This design was run with a modified .lib file in place of the original IHP SG13G2 PDK's. Gate delays, capacitances and power were changed (see the excerpt below), so these are not the results of the original IHP SG13G2. The PDK's .lef, .gds and wire RC files are unchanged.

**config.mk**
```make
export PLATFORM = ihp-sg13g2
export DESIGN_NAME = multicycle_sequencer
export DESIGN_NICKNAME = d
export VERILOG_FILES = /design/src/rtl/seq_pkg.sv /design/src/rtl/mem_wait_timer.sv /design/src/rtl/multicycle_sequencer.sv
export SDC_FILE = /design/constraint.sdc
export NUM_CORES = 1
export LEC_CHECK = 0
export ABC_AREA = 1
export BUFFER_PORTS_ARGS = -buffer_cell sg13g2_buf_2
export CAP_MARGIN = 20
export CORE_UTILIZATION = 49
export DETAILED_ROUTE_END_ITERATION = 7
export GPL_TIMING_DRIVEN = 0
export LIB_FILES = /design/modified/sg13g2_stdcell_typ_1p20V_25C.lib
export PLACE_DENSITY = 0.81
export SYNTH_ARGS = -nofsm -noshare
export SYNTH_HDL_FRONTEND = slang
export SYNTH_SLANG_ARGS = --single-unit
```
**constraint.sdc**
```tcl
create_clock -name clk -period 1.7 [get_ports clk]
set_input_delay 0.17 -clock clk [delete_from_list [all_inputs] [get_ports clk]]
set_output_delay 0.17 -clock clk [all_outputs]
set_load 0.01 [all_outputs]
```
**src/rtl/seq_pkg.sv**
```systemverilog
// Shared opcode, ALU-code and state definitions for the multicycle sequencer.
package seq_pkg;

  localparam logic [5:0] OP_NOP  = 6'd0;
  localparam logic [5:0] OP_ADD  = 6'd1;
  localparam logic [5:0] OP_SUB  = 6'd2;
  localparam logic [5:0] OP_ADDI = 6'd3;
  localparam logic [5:0] OP_LW   = 6'd4;
  localparam logic [5:0] OP_SW   = 6'd5;
  localparam logic [5:0] OP_AND  = 6'd6;
  localparam logic [5:0] OP_OR   = 6'd7;
  localparam logic [5:0] OP_NOR  = 6'd8;
  localparam logic [5:0] OP_BEQ  = 6'd9;
  localparam logic [5:0] OP_BNE  = 6'd10;
  localparam logic [5:0] OP_SLT  = 6'd11;
  localparam logic [5:0] OP_EOF  = 6'd12;

  localparam logic [3:0] ALU_ADD = 4'd0;
  localparam logic [3:0] ALU_SUB = 4'd1;
  localparam logic [3:0] ALU_AND = 4'd2;
  localparam logic [3:0] ALU_OR  = 4'd3;
  localparam logic [3:0] ALU_NOR = 4'd4;
  localparam logic [3:0] ALU_SLT = 4'd5;

  typedef enum logic [2:0] {
    StIdle   = 3'd0,
    StFetch  = 3'd1,
    StDecode = 3'd2,
    StExec   = 3'd3,
    StMem    = 3'd4,
    StWb     = 3'd5,
    StHalt   = 3'd6
  } seq_state_e;

  function automatic logic [3:0] alu_op(input logic [5:0] op);
    logic [3:0] code;
    code = ALU_ADD;
    unique case (op)
      OP_SUB, OP_BEQ, OP_BNE: code = ALU_SUB;
      OP_AND:                 code = ALU_AND;
      OP_OR:                  code = ALU_OR;
      OP_NOR:                 code = ALU_NOR;
      OP_SLT:                 code = ALU_SLT;
      default:                code = ALU_ADD;
    endcase
    return code;
  endfunction

  function automatic logic uses_imm(input logic [5:0] op);
    return (op == OP_ADDI) || (op == OP_LW) || (op == OP_SW);
  endfunction

endpackage

```
**src/rtl/mem_wait_timer.sv**
```systemverilog
// Counts MEM-state cycles without an acknowledge; flags the last allowed cycle.
module mem_wait_timer #(
  parameter int unsigned Timeout = 15
) (
  input  logic clk_i,
  input  logic reset_i,
  input  logic clear_i,
  input  logic en_i,
  output logic expired_o
);

  logic [7:0] count_q;

  always_ff @(posedge clk_i) begin
    if (reset_i || clear_i) begin
      count_q <= 8'd0;
    end else if (en_i) begin
      count_q <= count_q + 8'd1;
    end
  end

  // Count starts at 0 on MEM entry, so the Timeout-th cycle sees Timeout-1.
  assign expired_o = (count_q == 8'(Timeout - 1));

endmodule

```
**src/rtl/multicycle_sequencer.sv**
```systemverilog
// Multi-cycle IF/ID/EX/MEM/WB control FSM with data-memory timeout halt.
// Optional retired-instruction counter enabled by SEQ_RETIRE_CNT_EN.
module multicycle_sequencer
  import seq_pkg::*;
#(
  parameter int unsigned MEM_TIMEOUT = 15
`ifdef SEQ_RETIRE_CNT_EN
  ,
  parameter int unsigned CNT_W = 32
`endif
) (
  input  logic        clk,
  input  logic        reset,
  input  logic        start,
  input  logic [31:0] instr,
  input  logic        alu_zero,
  input  logic        mem_ack,
  output logic        ir_write,
  output logic        pc_write,
  output logic        pc_sel,
  output logic [3:0]  alu_control,
  output logic        alu_src_b,
  output logic        mem_req,
  output logic        mem_we,
  output logic        reg_write,
  output logic        wb_data_sel,
  output logic        wb_addr_sel,
  output logic        halted,
  output logic        error,
`ifdef SEQ_RETIRE_CNT_EN
  output logic [CNT_W-1:0] retired_cnt,
`endif
  output logic [2:0]  state
);

  seq_state_e state_q, state_d;
  logic [5:0] opcode_q, opcode_d;
  logic       error_q, error_d;
  logic       expired;

  logic unused_instr;
  assign unused_instr = ^instr[25:0];

  mem_wait_timer #(
    .Timeout (MEM_TIMEOUT)
  ) u_timer (
    .clk_i     (clk),
    .reset_i   (reset),
    .clear_i   (state_q != StMem),
    .en_i      ((state_q == StMem) && !mem_ack),
    .expired_o (expired)
  );

  always_comb begin
    state_d  = state_q;
    opcode_d = opcode_q;
    error_d  = error_q;
    unique case (state_q)
      StIdle:   if (start) state_d = StFetch;
      StFetch: begin
        opcode_d = instr[31:26];
        state_d  = StDecode;
      end
      StDecode: begin
        if (opcode_q == OP_EOF) begin
          state_d = StHalt;
        end else if (opcode_q >= OP_ADD && opcode_q <= OP_SLT) begin
          state_d = StExec;
        end else begin
          state_d = StFetch;
        end
      end
      StExec: begin
        if (opcode_q == OP_LW || opcode_q == OP_SW) begin
          state_d = StMem;
        end else if (opcode_q == OP_BEQ || opcode_q == OP_BNE) begin
          state_d = StFetch;
        end else begin
          state_d = StWb;
        end
      end
      StMem: begin
        // An ack in the final allowed cycle takes priority over the timeout.
        if (mem_ack) begin
          state_d = (opcode_q == OP_SW) ? StFetch : StWb;
        end else if (expired) begin
          error_d = 1'b1;
          state_d = StHalt;
        end
      end
      StWb:     state_d = StFetch;
      StHalt:   state_d = StHalt;
      default:  state_d = StIdle;
    endcase
  end

  always_ff @(posedge clk) begin
    if (reset) begin
      state_q  <= StIdle;
      opcode_q <= OP_NOP;
      error_q  <= 1'b0;
    end else begin
      state_q  <= state_d;
      opcode_q <= opcode_d;
      error_q  <= error_d;
    end
  end

  always_comb begin
    ir_write    = 1'b0;
    pc_write    = 1'b0;
    pc_sel      = 1'b0;
    alu_control = ALU_ADD;
    alu_src_b   = 1'b0;
    mem_req     = 1'b0;
    mem_we      = 1'b0;
    reg_write   = 1'b0;
    wb_data_sel = 1'b0;
    wb_addr_sel = 1'b0;
    halted      = 1'b0;
    unique case (state_q)
      StFetch:  ir_write = 1'b1;
      StDecode: begin
        if (opcode_q == OP_NOP || opcode_q > OP_EOF) pc_write = 1'b1;
      end
      StExec: begin
        alu_control = alu_op(opcode_q);
        alu_src_b   = uses_imm(opcode_q);
        if (opcode_q == OP_BEQ) begin
          pc_write = 1'b1;
          pc_sel   = alu_zero;
        end else if (opcode_q == OP_BNE) begin
          pc_write = 1'b1;
          pc_sel   = ~alu_zero;
        end
      end
      StMem: begin
        mem_req   = 1'b1;
        mem_we    = (opcode_q == OP_SW);
        alu_src_b = 1'b1;
        pc_write  = mem_ack && (opcode_q == OP_SW);
      end
      StWb: begin
        reg_write   = 1'b1;
        pc_write    = 1'b1;
        wb_data_sel = (opcode_q == OP_LW);
        wb_addr_sel = (opcode_q == OP_LW) || (opcode_q == OP_ADDI);
      end
      StHalt:   halted = 1'b1;
      default:  ;
    endcase
  end

  assign error = error_q;
  assign state = state_q;

`ifdef SEQ_RETIRE_CNT_EN
  logic [CNT_W-1:0] retired_q;

  always_ff @(posedge clk) begin
    if (reset) begin
      retired_q <= '0;
    end else if (pc_write || (state_q == StDecode && opcode_q == OP_EOF)) begin
      retired_q <= retired_q + 1'b1;
    end
  end

  assign retired_cnt = retired_q;
`endif

endmodule

```
**ihp-sg13g2_excerpts/config.mk**
```make
# From ihp-sg13g2/config.mk (excerpt)
# A value set with ?= is a default, which the design's own settings replace.
export DONT_USE_CELLS += \
sg13g2_lgcp_1 \
sg13g2_sighold \
sg13g2_slgcp_1 \
sg13g2_dfrbp_2
export CORE_MARGIN ?= 17.5
export PLACE_DENSITY ?= 0.65
export MIN_ROUTING_LAYER    ?= Metal2
export MAX_ROUTING_LAYER    ?= Metal5
```
**ihp-sg13g2_excerpts/tech.lef**
```lef
# From ihp-sg13g2/lef/sg13g2_tech.lef (excerpt)
LAYER Metal2
  TYPE ROUTING ;
  DIRECTION VERTICAL ;
  PITCH 0.48 ;
  WIDTH 0.20 ;
END Metal2
LAYER Metal3
  TYPE ROUTING ;
  DIRECTION HORIZONTAL ;
  PITCH 0.42 ;
  WIDTH 0.20 ;
END Metal3
LAYER Metal4
  TYPE ROUTING ;
  DIRECTION VERTICAL ;
  PITCH 0.48 ;
  WIDTH 0.20 ;
END Metal4
LAYER Metal5
  TYPE ROUTING ;
  DIRECTION HORIZONTAL ;
  PITCH 0.42 ;
  WIDTH 0.20 ;
END Metal5
# From ihp-sg13g2/lef/sg13g2_stdcell.lef (excerpt)
SITE CoreSite
  CLASS CORE ;
  SIZE 0.48 BY 3.78 ;
END CoreSite
```
**ihp-sg13g2_excerpts/setRC.tcl**
```tcl
# From ihp-sg13g2/setRC.tcl (excerpt)
# Resistance in kohm and capacitance in pF, per um of wire. Final timing uses extracted values instead.
set_layer_rc -layer Metal2 -resistance 2.53519E-03 -capacitance 1.69121E-04
set_layer_rc -layer Metal3 -resistance 1.54329E-03 -capacitance 1.82832E-04
set_layer_rc -layer Metal4 -resistance 6.31424E-04 -capacitance 1.66454E-04
set_layer_rc -layer Metal5 -resistance 6.84051E-04 -capacitance 8.57431E-05
set_wire_rc -signal -resistance 2.07259E-03 -capacitance 1.73072E-04
set_wire_rc -clock -resistance 2.48603E-03 -capacitance 1.44812E-04
```
**ihp-sg13g2_excerpts/modified/cells.lib**
```liberty
/* Modified .lib (not the original IHP SG13G2 values) */
/* Excerpt of the modified library that the flow read. Cells: for some kinds of gate, the type with
   the most total area after synthesis of the first run. It also covers part of the worst setup path
   after synthesis of the first run. Some of that path's arcs have their delay table, with only the
   index points near the path's slews and loads. Of an arc's conditions, only those that set its
   delay on the path are kept. The other tables are samples, cut to their first index points.
   Everything else is left out. */
/* /design/modified/sg13g2_stdcell_typ_1p20V_25C.lib (modified) */
library (sg13g2_stdcell_typ_1p20V_25C) {
  delay_model : table_lookup;
  capacitive_load_unit (1,pf);
  leakage_power_unit : "1pW";
  time_unit : "1ns";
  voltage_unit : "1V";
  nom_voltage : 1.2;
  power_lut_template (POWER_7x7ds1) {
    variable_1 : input_transition_time;
    variable_2 : total_output_net_capacitance;
  }
  lu_table_template (TIMING_DELAY_7x7ds1) {
    variable_1 : input_net_transition;
    variable_2 : total_output_net_capacitance;
  }
  power_lut_template (passive_POWER_7x1ds1) {
    variable_1 : input_transition_time;
  }
  cell (sg13g2_a21oi_1) {
    area : 9.072;
    cell_leakage_power : 138.517;
    pin (Y) {
      direction : "output";
      function : "!((A1*A2)+B1)";
      timing () {
        related_pin : "B1";
        timing_sense : negative_unate;
        timing_type : combinational;
        when : "(A1 * !A2)";
        cell_fall (TIMING_DELAY_7x7ds1) {
          index_1 ("0.0966, 0.174, 0.3294");
          index_2 ("0.001, 0.0234");
          values ( \
            "0.0797278, 0.218147", \
            "0.100713, 0.280584", \
            "0.12772, 0.374228" \
          );
        }
      }
    }
    pin (A1) {
      direction : "input";
      capacitance : 0.00256183;
      rise_capacitance : 0.00253803;
      fall_capacitance : 0.00258563;
    }
    pin (A2) {
      direction : "input";
      capacitance : 0.00259207;
      rise_capacitance : 0.00263145;
      fall_capacitance : 0.00255269;
    }
    pin (B1) {
      direction : "input";
      capacitance : 0.00244655;
      rise_capacitance : 0.00250648;
      fall_capacitance : 0.00238662;
    }
  }
  cell (sg13g2_and2_1) {
    area : 9.072;
    cell_leakage_power : 123.849;
    pin (X) {
      direction : "output";
      function : "(A*B)";
      timing () {
        related_pin : "A";
        timing_sense : positive_unate;
        timing_type : combinational;
        cell_rise (TIMING_DELAY_7x7ds1) {
          index_1 ("0.0186, 0.0966");
          index_2 ("0.001, 0.0234, 0.039");
          values ( \
            "0.123313, 0.251253, 0.33254", \
            "0.183186, 0.312936, 0.394082" \
          );
        }
      }
    }
    pin (A) {
      direction : "input";
      capacitance : 0.00246628;
      rise_capacitance : 0.00246804;
      fall_capacitance : 0.00246452;
    }
    pin (B) {
      direction : "input";
      capacitance : 0.00246004;
      rise_capacitance : 0.00251181;
      fall_capacitance : 0.00240826;
    }
  }
  cell (sg13g2_buf_1) {
    area : 7.2576;
    cell_leakage_power : 82.7377;
    pin (X) {
      direction : "output";
      function : "A";
      timing () {
        related_pin : "A";
        timing_sense : positive_unate;
        timing_type : combinational;
        cell_fall (TIMING_DELAY_7x7ds1) {
          index_1 ("0.0966, 0.174, 0.3294");
          index_2 ("0.0234, 0.039");
          values ( \
            "0.159192, 0.198335", \
            "0.18308, 0.222345", \
            "0.21794, 0.257098" \
          );
        }
      }
    }
    pin (A) {
      direction : "input";
      capacitance : 0.00221812;
      rise_capacitance : 0.00224688;
      fall_capacitance : 0.00218937;
    }
  }
  cell (sg13g2_dfrbpq_1) {
    area : 48.9888;
    cell_leakage_power : 627.935;
    pin (Q) {
      direction : "output";
      function : "IQ";
      timing () {
        related_pin : "CLK";
        timing_sense : non_unate;
        timing_type : rising_edge;
        cell_rise (TIMING_DELAY_7x7ds1) {
          index_1 ("0.0186, 0.0966, 0.174");
          index_2 ("0.0234, 0.039");
          values ( \
            "0.383292, 0.458229", \
            "0.449284, 0.524422", \
            "0.493482, 0.568601" \
          );
        }
      }
    }
    pin (CLK) {
      direction : "input";
      capacitance : 0.00318513;
      rise_capacitance : 0.00341475;
      fall_capacitance : 0.00291724;
      internal_power () {
        rise_power (passive_POWER_7x1ds1) {
          index_1 ("0.0186, 0.0966");
          values ( \
            "0.00607574, 0.00586328" \
          );
        }
      }
    }
    pin (D) {
      direction : "input";
      capacitance : 0.00163256;
      rise_capacitance : 0.00162096;
      fall_capacitance : 0.00164418;
    }
    pin (RESET_B) {
      direction : "input";
      capacitance : 0.00584966;
      rise_capacitance : 0.00586108;
      fall_capacitance : 0.00584014;
    }
    ff (IQ,IQN) {
      clear : "RESET_B'";
      clocked_on : "CLK";
      next_state : "D";
    }
  }
  cell (sg13g2_inv_1) {
    area : 5.4432;
    cell_leakage_power : 88.2045;
    pin (Y) {
      direction : "output";
      function : "!(A)";
      timing () {
        related_pin : "A";
        timing_sense : negative_unate;
        timing_type : combinational;
        cell_fall (TIMING_DELAY_7x7ds1) {
          index_1 ("0.174, 0.3294, 0.6408");
          index_2 ("0.001, 0.0234, 0.039");
          values ( \
            "0.0650248, 0.195945, 0.253062", \
            "0.0825188, 0.261664, 0.335346", \
            "0.106511, 0.358739, 0.458574" \
          );
        }
      }
      internal_power () {
        related_pin : "A";
        rise_power (POWER_7x7ds1) {
          index_1 ("0.0186, 0.0966, 0.174");
          index_2 ("0.001, 0.0234");
          values ( \
            "0.00116914, 0.00150345", \
            "0.0011688, 0.00131735", \
            "0.00131008, 0.00127447" \
          );
        }
      }
    }
    pin (A) {
      direction : "input";
      capacitance : 0.00263805;
      rise_capacitance : 0.00268566;
      fall_capacitance : 0.00259045;
    }
  }
  cell (sg13g2_nand2_1) {
    area : 7.2576;
    cell_leakage_power : 60.9342;
    pin (Y) {
      direction : "output";
      function : "!(A*B)";
      timing () {
        related_pin : "A";
        timing_sense : negative_unate;
        timing_type : combinational;
        cell_rise (TIMING_DELAY_7x7ds1) {
          index_1 ("0.0186, 0.0966, 0.174");
          index_2 ("0.001, 0.0234, 0.039");
          values ( \
            "0.0361216, 0.138108, 0.206853", \
            "0.0694919, 0.205926, 0.277123", \
            "0.0861451, 0.25966, 0.33936" \
          );
        }
      }
    }
    pin (A) {
      direction : "input";
      capacitance : 0.00225103;
      rise_capacitance : 0.00228356;
      fall_capacitance : 0.00221849;
    }
    pin (B) {
      direction : "input";
      capacitance : 0.00232293;
      rise_capacitance : 0.0024149;
      fall_capacitance : 0.00223096;
    }
  }
  cell (sg13g2_nor2_1) {
    area : 7.2576;
    cell_leakage_power : 92.8743;
    pin (Y) {
      direction : "output";
      function : "!(A+B)";
      internal_power () {
        related_pin : "B";
        rise_power (POWER_7x7ds1) {
          index_1 ("0.0186, 0.0966");
          index_2 ("0.001, 0.0234");
          values ( \
            "0.00124528, 0.00147819", \
            "0.00119877, 0.00133699" \
          );
        }
      }
    }
    pin (A) {
      direction : "input";
      capacitance : 0.00337515;
      rise_capacitance : 0.00334352;
      fall_capacitance : 0.00340679;
    }
    pin (B) {
      direction : "input";
      capacitance : 0.00324016;
      rise_capacitance : 0.00332197;
      fall_capacitance : 0.00315833;
    }
  }
  cell (sg13g2_nor3_1) {
    area : 9.072;
    pin (Y) {
      direction : "output";
      function : "!(A+B+C)";
      timing () {
        related_pin : "C";
        timing_sense : negative_unate;
        timing_type : combinational;
        cell_rise (TIMING_DELAY_7x7ds1) {
          index_1 ("0.0186, 0.0966");
          index_2 ("0.001, 0.0234");
          values ( \
            "0.0632155, 0.294288", \
            "0.0919172, 0.328118" \
          );
        }
      }
    }
    pin (A) {
      direction : "input";
      capacitance : 0.00334219;
      rise_capacitance : 0.00329684;
      fall_capacitance : 0.00338752;
    }
    pin (B) {
      direction : "input";
      capacitance : 0.00335471;
      rise_capacitance : 0.00334404;
      fall_capacitance : 0.00336539;
    }
    pin (C) {
      direction : "input";
      capacitance : 0.00321762;
      rise_capacitance : 0.00330356;
      fall_capacitance : 0.00313169;
    }
  }
  cell (sg13g2_o21ai_1) {
    area : 9.072;
    cell_leakage_power : 86.1152;
    pin (Y) {
      direction : "output";
      function : "!((A1+A2)*B1)";
      timing () {
        related_pin : "A2";
        timing_sense : negative_unate;
        timing_type : combinational;
        cell_rise (TIMING_DELAY_7x7ds1) {
          index_1 ("0.0966, 0.174, 0.3294");
          index_2 ("0.001, 0.0234");
          values ( \
            "0.133604, 0.383028", \
            "0.164984, 0.435928", \
            "0.210256, 0.534268" \
          );
        }
      }
    }
    pin (A1) {
      direction : "input";
      capacitance : 0.00367499;
      rise_capacitance : 0.00377596;
      fall_capacitance : 0.00357402;
    }
    pin (A2) {
      direction : "input";
      capacitance : 0.00364125;
      rise_capacitance : 0.00384502;
      fall_capacitance : 0.00343749;
    }
    pin (B1) {
      direction : "input";
      capacitance : 0.0034985;
      rise_capacitance : 0.00359659;
      fall_capacitance : 0.00340041;
    }
  }
  cell (sg13g2_tiehi) {
    area : 7.2576;
    cell_leakage_power : 40.6463;
    pin (L_HI) {
      direction : "output";
      function : "1";
    }
  }
}
```
Results with the modified .lib:
== Yosys cells after proc, flatten, opt, wreduce, memory -nomap -nowiden ==
Index checks and enable logic that the tools add are counted.
Storage, ports and cells
  register bits after elaboration: 18
  input port bits: 37
  word-level logic and storage cells: 72
Cells by class
  $add $sub $neg: 1
  $lt $le $gt $ge: 3
  equal/unequal tests: 21
  multiplexer cells: 26
  bitwise gates (word level): 2
  reduce and logical (&&, ||, !) cells: 15
Operators by type and width (count)
  $eq 6x4->1 const B: 5
  $eq 6x3->1 const B: 4
  $mux 3: 8
  $pmux 3 s7: 1
  $pmux 3 s5: 1
  $mux 1: 13
  $eq 6x2->1 const B: 2
  $eq 3x3->1 const B: 3
  $add 8x1->8 const B: 1
  $eq 8x4->1 const B: 1
  $eq 3x2->1 const B: 2
  $ge 6x1->1 const B: 1
  $gt 6x4->1 const B: 1
  $le 6x4->1 const B: 1
  $logic_not 6->1: 1
  $logic_or 1x1->1: 6
  $ne 3x3->1 const B: 2
  $pmux 1 s4: 1
  $eq 3x1->1 const B: 1
  $logic_and 1x1->1: 3
  $logic_not 3->1: 1
  $reduce_and 3->1: 1
  $reduce_or 3->1: 1
  $mux 2: 1
  5 further kinds: 6

== Logic depth before layout (Yosys ltp) ==
Gate-level depths: netlist of the first run.
  depth in word-level cells: 5
  gate-level depth with buffers: 8
  mapped depth without buffers: 8

== By module ==
From an unflattened synthesis of the first run, not the netlist that was laid out.
Unflattened totals
  cells, all modules: 173
  area total of the unflattened synthesis: 2148.2 µm²
Modules (own cells, without submodules)
  multicycle_sequencer: times used 1, cells each 126, area an instance 1435.2 µm²
  mem_wait_timer: times used 1, cells each 47, area an instance 713.1 µm²

== Worst setup path after synthesis of the first run ==
Ideal clock, no wire load.
  kind: flip-flop to flip-flop
  start: reg state_q[0], in the netlist state[0]
  end: reg opcode_q[0]
  arrival time: 1.284 ns
  setup slack: 0.172 ns
  stages on the path, launching flop included: 7
  period minus slack after synthesis: 1.528 ns
  path through: dfrbpq_1 inv_1 nor3_1 inv_1 buf_1 o21ai_1 a21oi_1
On the way
  cells in the longest elaborated chain, start to end: 1
Ends and longest elaborated chain
  start: declaration: line multicycle_sequencer.sv:36  | seq_state_e state_q, state_d;
  start signal: assignment: line multicycle_sequencer.sv:99  | state_q <= StIdle;
  start signal: assignment: line multicycle_sequencer.sv:103  | state_q <= state_d;
  $eq 3x1->1: line multicycle_sequencer.sv:58  | unique case (state_q)
  end signal: assignment: line multicycle_sequencer.sv:104  | opcode_q <= opcode_d;
  end: declaration: line multicycle_sequencer.sv:37  | logic [5:0] opcode_q, opcode_d;
Every way passes these cells.
A chain may end at the register's enable or synchronous reset.

== Worst setup path after layout of the first run ==
  start: reg opcode_q[2]
  end: out pc_write
On the way
  cells in the longest elaborated chain, start to end: 4
  elaborated cells between the ends (all ways): 11
  classes of those cells: 1 x order compare; 3 x eq/ne; 4 x mux; 3 x reduce/logical
Ends and longest elaborated chain
  $gt 6x4->1, or another cell as far along: line multicycle_sequencer.sv:124  | if (opcode_q == OP_NOP || opcode_q > OP_EOF) pc_write = 1'b1;
  $logic_or 1x1->1 / $mux 1 (equally long branches): line multicycle_sequencer.sv:124, multicycle_sequencer.sv:132
  $mux 1 (on tied branches): line multicycle_sequencer.sv:124, multicycle_sequencer.sv:129
  $pmux 1 s4 (*): line multicycle_sequencer.sv:121  | unique case (state_q)
  end: declaration: line multicycle_sequencer.sv:19  | output logic pc_write,
Every way passes the cells marked *; elsewhere a longest branch is shown, timed or not.

== The excerpt's cells in the synthesized netlist of the first run ==
Cells by type
  dfrbpq_1: count 18, area of all instances 881.8 µm²
  nor2_1: count 36, area of all instances 261.3 µm²
  nor3_1: count 24, area of all instances 217.7 µm²
  inv_1: count 29, area of all instances 157.9 µm²
  a21oi_1: count 12, area of all instances 108.9 µm²
  nand2_1: count 9, area of all instances 65.3 µm²
  o21ai_1: count 6, area of all instances 54.4 µm²
  buf_1: count 2, area of all instances 14.5 µm²
  and2_1: count 1, area of all instances 9.1 µm²
  tiehi: count 1, area of all instances 7.3 µm²
  types not in the excerpt (12): count 27, area of all instances 270.3 µm²
  all cells: count 165, area of all instances 2048.4 µm²

== Cell delays on the worst setup path before layout of the first run ==
Ideal clock, no wire load.
Start of the path
  kind: flip-flop to flip-flop
  clock arrival at the launching flip-flop: 0.0000 ns
Arcs
  dfrbpq_1: pins CLK -> Q, transitions rise -> rise, input slew 0.0000 ns, fanout 7, output load 0.0314 pF, arc delay 0.4062 ns
  inv_1: pins A -> Y, transitions rise -> fall, input slew 0.2341 ns, fanout 2, output load 0.0065 pF, arc delay 0.1085 ns
  nor3_1: pins C -> Y, transitions fall -> rise, input slew 0.0803 ns, fanout 2, output load 0.0127 pF, arc delay 0.2086 ns
  inv_1: pins A -> Y, transitions rise -> fall, input slew 0.2372 ns, fanout 4, output load 0.0113 pF, arc delay 0.1414 ns
  buf_1: pins A -> X, transitions fall -> fall, input slew 0.1032 ns, fanout 10, output load 0.0291 pF, arc delay 0.1754 ns
  o21ai_1: pins A2 -> Y, transitions fall -> rise, input slew 0.1089 ns, fanout 1, output load 0.0025 pF, arc delay 0.1556 ns
  a21oi_1: pins B1 -> Y, transitions rise -> fall, input slew 0.1141 ns, fanout 1, output load 0.0016 pF, arc delay 0.0887 ns
End of the path
  arrival time: 1.2844 ns
  required time: 1.4563 ns
  setup slack: 0.1719 ns

Results with the modified .lib:
==> results_dict.tcl, run 1 <==
set metrics [dict create \
    holdWs_ns 0.1421 \
    crit_path_end_kind "output port" \
    drv_fanout 0 \
    multi_input_area_um2 1005 \
    p_int_mw 0.4509 \
    final_nets 273 \
    regToRegStartpoint "state[0]$_SDFFE_PP0P_" \
    clockRootBuffer "buf_2" \
    cts_tree "done" \
    clkTransAtPathRegs_ns 0.07 \
    fin_worst_skew_ns 0.005091 \
    hold_path.class "in -> reg" \
    wl_metal2_um 2519 \
    synthXorXnorAreaFrac_pct 0 \
    arrival_ns 1.51 \
    yosysSeqAreaShare_pct 43.05 \
    start_util_pct 52.66 \
    final-hold-violation-count 0 \
    clkPwrFrac_pct 22.3 \
    synth_comb_area_leader "simple AND/OR/NAND/NOR gates" \
    synth_ff_type "dfrbpq_1" \
    crit_path_max_fanout 3 \
    gp_congestion 0.4704 \
    synthTopCellsByArea "dfrbpq_1 (43%), nor2_1 (13%), nor3_1 (11%)" \
    vias 1240 \
    critical_path.cell_chain "buf_1, nand2_1, nor2_1, nor3_1, nand2b_1, nand4_1, buf_2" \
    synth.mux.area_fraction_pct 0 \
    wl_metal4_um 178 \
    yosysWarnings 1 \
    critical_path_class "reg -> out" \
    power_leakage_nw 70.86 \
    pwr-share-seq_pct 50.6 \
    n_tap_cell 0 \
    synth_common_cells "nor2_1 (36), inv_1 (29), nor3_1 (24)" \
    first_iter_violations 78 \
    cp.required_ns 1.53 \
    dieWidth_um 99.66 \
    routed_wl_um 4499 \
    insertedDiodeCount 0 \
    period_needed_ns 1.676 \
    start_kind "flop" \
    peakVddDrop_uv 2074 \
    crit_start "opcode_q[2]$_SDFFE_PP0P_" \
    relSlewSlack_pct 89.68 \
    dpl.hpwl_um 3292 \
    cap_violations 0 \
    crit_slowest_cell "dfrbpq_2" \
    syn_area_per_cell_um2 12.41 \
    combinationalPowerShare_pct 27.1 \
    clk_latency_ns 0.22 \
    syn-instance-count 165 \
    setup-violations-final 0 \
    overflow 0 \
    port-buffer-count 27 \
    p_switching_mw 0.2652 \
    sw_frac_of_total_pct 37.03 \
    fillers 203 \
    cts_buffers 5 \
    core_um2 3890 \
    drive_above_1_share_pct 28.81 \
    synth_top_area_share_pct 43.05 \
    final_area_um2 2713 \
    drc 0 \
    rows 16 \
    synthSimpleGateAreaFrac_pct 38.62 \
    synth_area_leader_cell "dfrbpq_1" \
    max_freq_ghz 0.5966 \
    avgViaCountPerCell 5.254 \
    yosysUniqueCellTypes 22 \
    grt_start_max_net_pins 9 \
    regArea_um2 898.1 \
    synth-seq-cells 18 \
    grt_setup_unrepaired "true" \
    power_density_nw_per_um2 264.0 \
    drv_slew 0 \
    post-route-period-util_pct 98.60 \
    htree_num_levels 2 \
    antenna_found_initial 0 \
    max_stage_delay_ns 0.37 \
    tightest_slew_ns 0.2589 \
    clock_sinks 18 \
    die_h_um 99.66 \
    first_pass_iters 4 \
    synth_most_common_cell "nor2_1" \
    cts_buffer_depth 2 \
    path_buf_inv 2 \
    grt_pass1_vias 1097 \
    grt_pass1_wl_um 6379 \
    track_usage_pct 6.027 \
    fp.dieArea_um2 9931 \
    hold_buffers 0 \
    io_pins 55 \
    dpl_cell_area_um2 2424 \
    syn2layout_area_growth_pct 32.42 \
    syn-cell-area_um2 2048 \
    crit_family "simple AND/OR/NAND/NOR gates" \
    ant_nets 0 \
    hold_start "reset" \
    synth-compound-area-share_pct 8.501 \
    wl_per_cell_um 19.06 \
    wl_metal3_um 1800 \
    status "finished clean" \
]
## metal layers
layer   vias to the layer above  global-route usage (%)  part of all wire, %
Metal1                      663                       -                    -
Metal3                       35                   9.046                   40
Metal4                        0                       0                  4.0
Metal5                        -                       0                    0
Metal2                      542                   15.92                   56
## power groups by stage
stage          Combinational (mW)  Sequential, mW  Clock, mW
6_report                    0.194           0.362      0.160
5_1_grt                     0.215           0.365      0.179
4_1_cts                     0.166           0.357      0.163
3_5_place_dp                0.158           0.362          0
3_3_place_gp                0.150           0.361          0
2_1_floorplan               0.111           0.359          0
## through the flow
stage	instances	utilization [%]	TNS [ns]	power [mW]	setup WS (ns)
4_1_cts	219	65.49	-0.01108	0.6859	-0.01108
6_report	236	69.73	0	0.7161	0.02381
5_1_grt	236	69.73	-0.4988	0.7593	-0.1206
3_5_place_dp	210	62.31	-0.03066	0.5208	-0.01602
3_3_place_gp	209	62.13	0	0.5107	0.05218
2_1_floorplan	182	-	0	0.4697	0.1719
## registers in the layout (all words and copies together) (netlist names)
name,flops
state,3
opcode_q,6
error,1
u_timer.count_q,8
## cells in the final DEF (no fill, tap or decap)
cell,instances
buf_2,34
nor2_1,29
inv_1,24
nor3_1,22
buf_1,19
tiehi,18
a21oi_1,12
nor2_2,9
nand2_1,9
dfrbpq_1,9
dfrbpq_2,9
inv_2,7
o21ai_1,6
nor2b_1,5
nand3_1,4
nand2_2,3
nor3_2,3
nor4_1,3
buf_4,3
nand2b_1,2
nand4_1,2
a22oi_1,1
nand3b_1,1
and2_1,1
tielo,1
## final timing paths
path	slack, ns	end	depth (start not counted)
max reg2reg	0.04	opcode_q[1]$_SDFFE_PP0P_	7
max	0.02	pc_write	7
min reg2reg	0.54	error$_SDFFE_PP0P_	2
min	0.14	state[2]$_SDFFE_PP0P_	2
## layout make-up
class	instances	area share [%]
multi-input combinational	112	37.06
sequential	18	33.11
timing repair buffer	47	14.78
inverter	31	6.689
tie	19	5.084
clock buffer	7	2.742
buffer	2	0.5351
## logic make-up after synthesis
group | count (synthesis)
buffers and inverters | 33
DFF | 18
AOI/OAI and AO/OA | 19
other | 2
and+or+nand+nor | 93
## what timing repair did
item                       in CTS  in global routing
setup endpoints to repair       9                 16
pin swaps                       0                  6
setup buffers                   2                 17
resized for setup               7                 16
gates cloned                    0                  0
Note: power is estimated with default switching activity, not from simulation.
==> run 2, diff against run 1 <==
--- a/config.mk
+++ b/config.mk
@@ -13,6 +13,8 @@
 export GPL_TIMING_DRIVEN = 0
 export LIB_FILES = /design/modified/sg13g2_stdcell_typ_1p20V_25C.lib
 export PLACE_DENSITY = 0.81
+export RECOVER_POWER = 25
 export SYNTH_ARGS = -nofsm -noshare
 export SYNTH_HDL_FRONTEND = slang
 export SYNTH_SLANG_ARGS = --single-unit
+export TNS_END_PERCENT = 10
Results with the modified .lib:
==> run 2 against run 1 <==
  * Setup slack better by 0.022 ns
  * First-iteration DRC count decreased by 3.8%
  * Clock power is essentially flat
  * Sequential power hardly changed
==> results_dict.tcl, run 2 (same netlist as run 1, synthesis figures left out) <==
set metrics [dict create \
    status "finished clean" \
    final-hold-violation-count 0 \
    wl_per_cell_um 18.91 \
    io_pins 55 \
    use_metal3_pct 9.046 \
    post-route-period-util_pct 97.29 \
    drive_above_1_share_pct 27.90 \
    worstHoldEndpoint "state[2]$_SDFFE_PP0P_" \
    p_switching_mw 0.2616 \
    tightest_slew_ns 0.3321 \
    top_register "u_timer.count_q" \
    gr-usage-metal4_pct 0 \
    final_nets 270 \
    ant_nets 0 \
    largest_reg_flops 8 \
    layout_commonest_cell "buf_2" \
    p_int_mw 0.4492 \
    clkTransAtPathRegs_ns 0.07 \
    rows 16 \
    crit_path_max_fanout 8 \
    regToRegEndpoint "opcode_q[1]$_SDFFE_PP0P_" \
    sw_frac_of_total_pct 36.80 \
    cts_buffers 5 \
    routed_wl_um 4405 \
    avgViaCountPerCell 5.361 \
    arrival_ns 1.64 \
    cts_buffer_depth 2 \
    period_needed_ns 1.654 \
    clk_latency_ns 0.22 \
    antenna_found_initial 0 \
    die_h_um 99.66 \
    hold_start "reset" \
    use_metal2_pct 15.92 \
    vias 1249 \
    cap_violations 0 \
    power_density_nw_per_um2 264.9 \
    clkPwrFrac_pct 22.4 \
    layout_common_cells "buf_2 (32), nor2_1 (30), inv_1 (23)" \
    dieWidth_um 99.66 \
    multi_input_area_um2 1002 \
    cts_tree "done" \
    first_iter_violations 75 \
    first_pass_iters 4 \
    fillers 204 \
    drv_slew 0 \
    port-buffer-count 27 \
    grt-busiest-layer "Metal2" \
    relSlewSlack_pct 86.75 \
    power_leakage_nw 71.78 \
    setup-violations-final 0 \
    power_mw 0.7109 \
    regArea_um2 896.3 \
    crit_slowest_cell "dfrbpq_2" \
    final_area_um2 2684 \
    start_util_pct 52.66 \
    crit_path_end_kind "flop" \
    drv_fanout 0 \
    grt_pass1_vias 1097 \
    drc 0 \
    peakVddDrop_uv 2326 \
    combinationalPowerShare_pct 26.7 \
    dpl_cell_area_um2 2424 \
    r2r_cells 7 \
    clockRootBuffer "buf_2" \
    critical_path_class "reg -> reg" \
    cp.required_ns 1.68 \
    pwr-share-seq_pct 50.9 \
    core_um2 3890 \
    fin_worst_skew_ns 0.003338 \
    max_freq_ghz 0.6046 \
    fp.dieArea_um2 9931 \
    hold_path.class "in -> reg" \
    setup_tns_ns 0 \
    grt_setup_unrepaired "true" \
    max_stage_delay_ns 0.41 \
    utilization_pct 68.98 \
    critical_path.cell_chain "inv_1, nor3_1, inv_2, buf_1, buf_1, o21ai_1, a21oi_1" \
    n_tap_cell 0 \
    start_kind "flop" \
    grt_pass1_wl_um 6379 \
    htree_num_levels 2 \
    grt_start_max_net_pins 9 \
    crit_top_cell "buf_1" \
    clock_sinks 18 \
    insertedDiodeCount 0 \
    overflow 0 \
    min_path_cells 2 \
    holdWs_ns 0.1405 \
    track_usage_pct 6.027 \
    syn2layout_area_growth_pct 31.00 \
    gp_congestion 0.4704 \
    regToRegStartpoint "state[0]$_SDFFE_PP0P_" \
    dpl.hpwl_um 3292 \
    r2r_slack_ns 0.05 \
]
==> run 2: power groups by stage <==
stage	Clock (mW)	Sequential, mW	Combinational [mW]
CTS	0.163	0.357	0.166
global placement	0	0.361	0.150
detailed placement	0	0.362	0.158
global route	0.178	0.365	0.212
floorplan	0	0.359	0.111
finish	0.159	0.362	0.190
==> run 2: what timing repair did <==
item                       4_1_cts  5_1_grt
setup buffers                    2       14
pin swaps                        0        4
setup endpoints to repair        9       16
hold buffers                     0        0
resized for setup                7       15
==> run 2: layout make-up <==
type,instances,area share [%]
buffer,2,0.5409
clock buffer,7,2.772
inverter,31,6.829
multi-input combinational,112,37.32
sequential,18,33.40
tie,19,5.139
timing repair buffer,44,14.00
==> run 2: critical path, delay by kind of cell (launching register included) <==
kind / cells / cell delay, ns
buf+inv: 4 / 0.52
flops: 1 / 0.41
compound gates: 2 / 0.29
simple gates: 1 / 0.20
==> run 2: metrics by stage <==
step           std cells  setup WS, ns
2_1_floorplan        182        0.1719
3_3_place_gp         209       0.05218
3_5_place_dp         210      -0.01602
4_1_cts              219      -0.01108
5_1_grt              233       -0.1258
6_report             233       0.04600
==> run 2: worst max path at each step <==
stage | from | end | slack (ns) | cells past startpoint
after global placement | state[2]$_SDFFE_PP0P_ | u_timer.count_q[6]$_SDFFE_PP0P_ | 0.05 | 6
after global routing | opcode_q[4]$_SDFFE_PP0P_ | pc_write | -0.13 | 6
after detailed placement | state[2]$_SDFFE_PP0P_ | u_timer.count_q[6]$_SDFFE_PP0P_ | -0.02 | 6
after CTS | opcode_q[4]$_SDFFE_PP0P_ | pc_write | -0.01 | 6
final | state[0]$_SDFFE_PP0P_ | opcode_q[1]$_SDFFE_PP0P_ | 0.05 | 7
after floorplan | state[0]$_SDFFE_PP0P_ | opcode_q[0]$_SDFFE_PP0P_ | 0.17 | 6
==> run 2: routing by layer <==
metal   wire length (um)  up-vias
Metal1                 -      656
Metal5                 0        -
Metal3              1769       36
Metal4               179        0
Metal2              2457      557
==> run 3, diff against run 2 <==
--- a/config.mk
+++ b/config.mk
@@ -6,7 +6,7 @@
 export NUM_CORES = 1
 export LEC_CHECK = 0
 export ABC_AREA = 1
-export BUFFER_PORTS_ARGS = -buffer_cell sg13g2_buf_2
+export BUFFER_PORTS_ARGS = -buffer_cell sg13g2_buf_4
 export CAP_MARGIN = 20
 export CORE_UTILIZATION = 49
 export DETAILED_ROUTE_END_ITERATION = 7
Results with the modified .lib:
==> run 3 against run 2 <==
  * Register-to-register slack worse by 0.04 ns
  * Count of clock-buffer cells in the layout unchanged
  * Clock power about the same
  * Core utilization up 4.3 points
  * Total power up 2.1%
  * Critical path depth unchanged
  * Sequential share of layout area down 2.0 points
  * Sequential power down 1%
  * Flip-flop and latch count unchanged
  * Global-route usage up 0.25 points
  * Non-clock buffer count up 1
  * First-iteration DRC count down 33%
==> results_dict.tcl, run 3 (same netlist as run 1, synthesis figures left out) <==
set metrics [dict create \
    fin_worst_skew_ns 0.01159 \
    crit_top_cell "nor2_1" \
    period_needed_ns 1.690 \
    antenna_found_initial 0 \
    die_h_um 99.66 \
    overflow 0 \
    cts_tree "done" \
    hold_path.class "in -> reg" \
    clock_sinks 18 \
    first_iter_violations 50 \
    layout_common_cells "nor2_1 (30), buf_4 (28), inv_1 (22)" \
    cap_violations 0 \
    wl_metal4_um 213 \
    n_tap_cell 0 \
    drv_fanout 0 \
    largest_reg_flops 8 \
    setup_tns_ns 0 \
    max_freq_ghz 0.5916 \
    tightest_slew_ns 0.3277 \
    post-place-cells 210 \
    clkTransAtPathRegs_ns 0.08 \
    cp.required_ns 1.67 \
    start_util_pct 52.66 \
    crit_path_max_fanout 6 \
    ant_nets 0 \
    routed_wl_um 4367 \
    final-hold-violation-count 0 \
    gp_congestion 0.4601 \
    first_pass_iters 4 \
    core_um2 3890 \
    track_usage_pct 6.276 \
    clockRootBuffer "buf_2" \
    dr.max_layer_used "Metal4" \
    final_nets 271 \
    syn2layout_area_growth_pct 39.15 \
    wl_metal3_um 1864 \
    relSlewSlack_pct 86.93 \
    dieWidth_um 99.66 \
    top_register "u_timer.count_q" \
    wl_per_cell_um 18.66 \
    arrival_ns 1.66 \
    avgViaCountPerCell 5.303 \
    drc 0 \
    insertedDiodeCount 0 \
    layout_setup_ws_ns 0.009552 \
    io_pins 55 \
    place_ws_ns -0.005660 \
    cts_buffer_depth 2 \
    crit_path_end_kind "flop" \
    grt_start_max_net_pins 9 \
    power_leakage_nw 68.21 \
    drive_above_1_share_pct 29.49 \
    setup-violations-final 0 \
    start_kind "flop" \
    power_mw 0.7259 \
    vias 1241 \
    wl_metal2_um 2289 \
    dpl.hpwl_um 3249 \
    fp.dieArea_um2 9931 \
    cts_buffers 5 \
    grt_pass1_wl_um 6739 \
    fin_cells 234 \
    power_density_nw_per_um2 254.6 \
    critical_path_class "reg -> reg" \
    grt_pass1_vias 1176 \
    rows 16 \
    clk_latency_ns 0.23 \
    crit_slowest_cell "dfrbpq_2" \
    status "finished clean" \
    hold_buffers 0 \
    peakVddDrop_uv 2611 \
    drv_slew 0 \
    critical_path.cell_chain "buf_2, nand2_2, nor2_2, nand3_1, nor2_1, nor2_1, nor3_1" \
    post-route-period-util_pct 99.44 \
    port-buffer-count 27 \
    htree_num_levels 2 \
    layout_commonest_cell "nor2_1" \
    grt_setup_unrepaired "true" \
    max_stage_delay_ns 0.35 \
]
-- run 3: layer usage --
metal | up-vias | global-route usage [%]
Metal5 | - | 0
Metal4 | 0 | 0.6009
Metal3 | 38 | 9.765
Metal2 | 546 | 15.52
Metal1 | 657 | -
-- run 3: path summary, 6_finish.rpt --
kind | start | endpoint | slack [ns] | depth (start not counted)
max | state[2]$_SDFFE_PP0P_ | u_timer.count_q[6]$_SDFFE_PP0P_ | 0.01 | 7
min | reset | state[1]$_SDFFE_PP0P_ | 0.13 | 2
max reg2reg | state[2]$_SDFFE_PP0P_ | u_timer.count_q[6]$_SDFFE_PP0P_ | 0.01 | 7
min reg2reg | error$_SDFFE_PP0P_ | error$_SDFFE_PP0P_ | 0.52 | 2
-- run 3: critical path, delay by kind of cell, from the launching register on --
family / cells / cell delay, ns
and+or+nand+nor: 6 / 0.95
buffers and inverters: 1 / 0.14
DFF: 1 / 0.35
-- run 3: where the power goes --
group / switching (mW) / total (mW) / internal, mW
logic: 0.144 / 0.208 / 0.0641
registers: 0.0183 / 0.357 / 0.338
clock network: 0.106 / 0.161 / 0.0553
total: 0.268 / 0.726 / 0.458
-- run 3: stage by stage --
stage	hold WS (ns)	utilization (%)	area, um^2
final	0.1252	73.27	2850
after global routing	0.1026	73.27	2850
after CTS	0.1211	70.20	2731
after detailed placement	0.3714	66.09	2571
after global placement	0.3708	65.90	2564
after floorplan	0.2571	-	2172
-- run 3: what timing repair did --
action / 4_1_cts / 5_1_grt
gates resized for setup: 9 / 17
hold endpoints to repair: 0 / 0
setup buffers: 8 / 9
setup endpoints to repair: 11 / 17
pin swaps: 1 / 3
gates cloned: 0 / 0
-- run 3: area by class of cell --
type	instances	area (um^2)
multi-input combinational	112	1016
timing repair buffer	45	528.0
sequential	18	894.5
tie	19	137.9
fill	189	1040
clock buffer	7	74.39
buffer	2	14.52
inverter	31	185.1
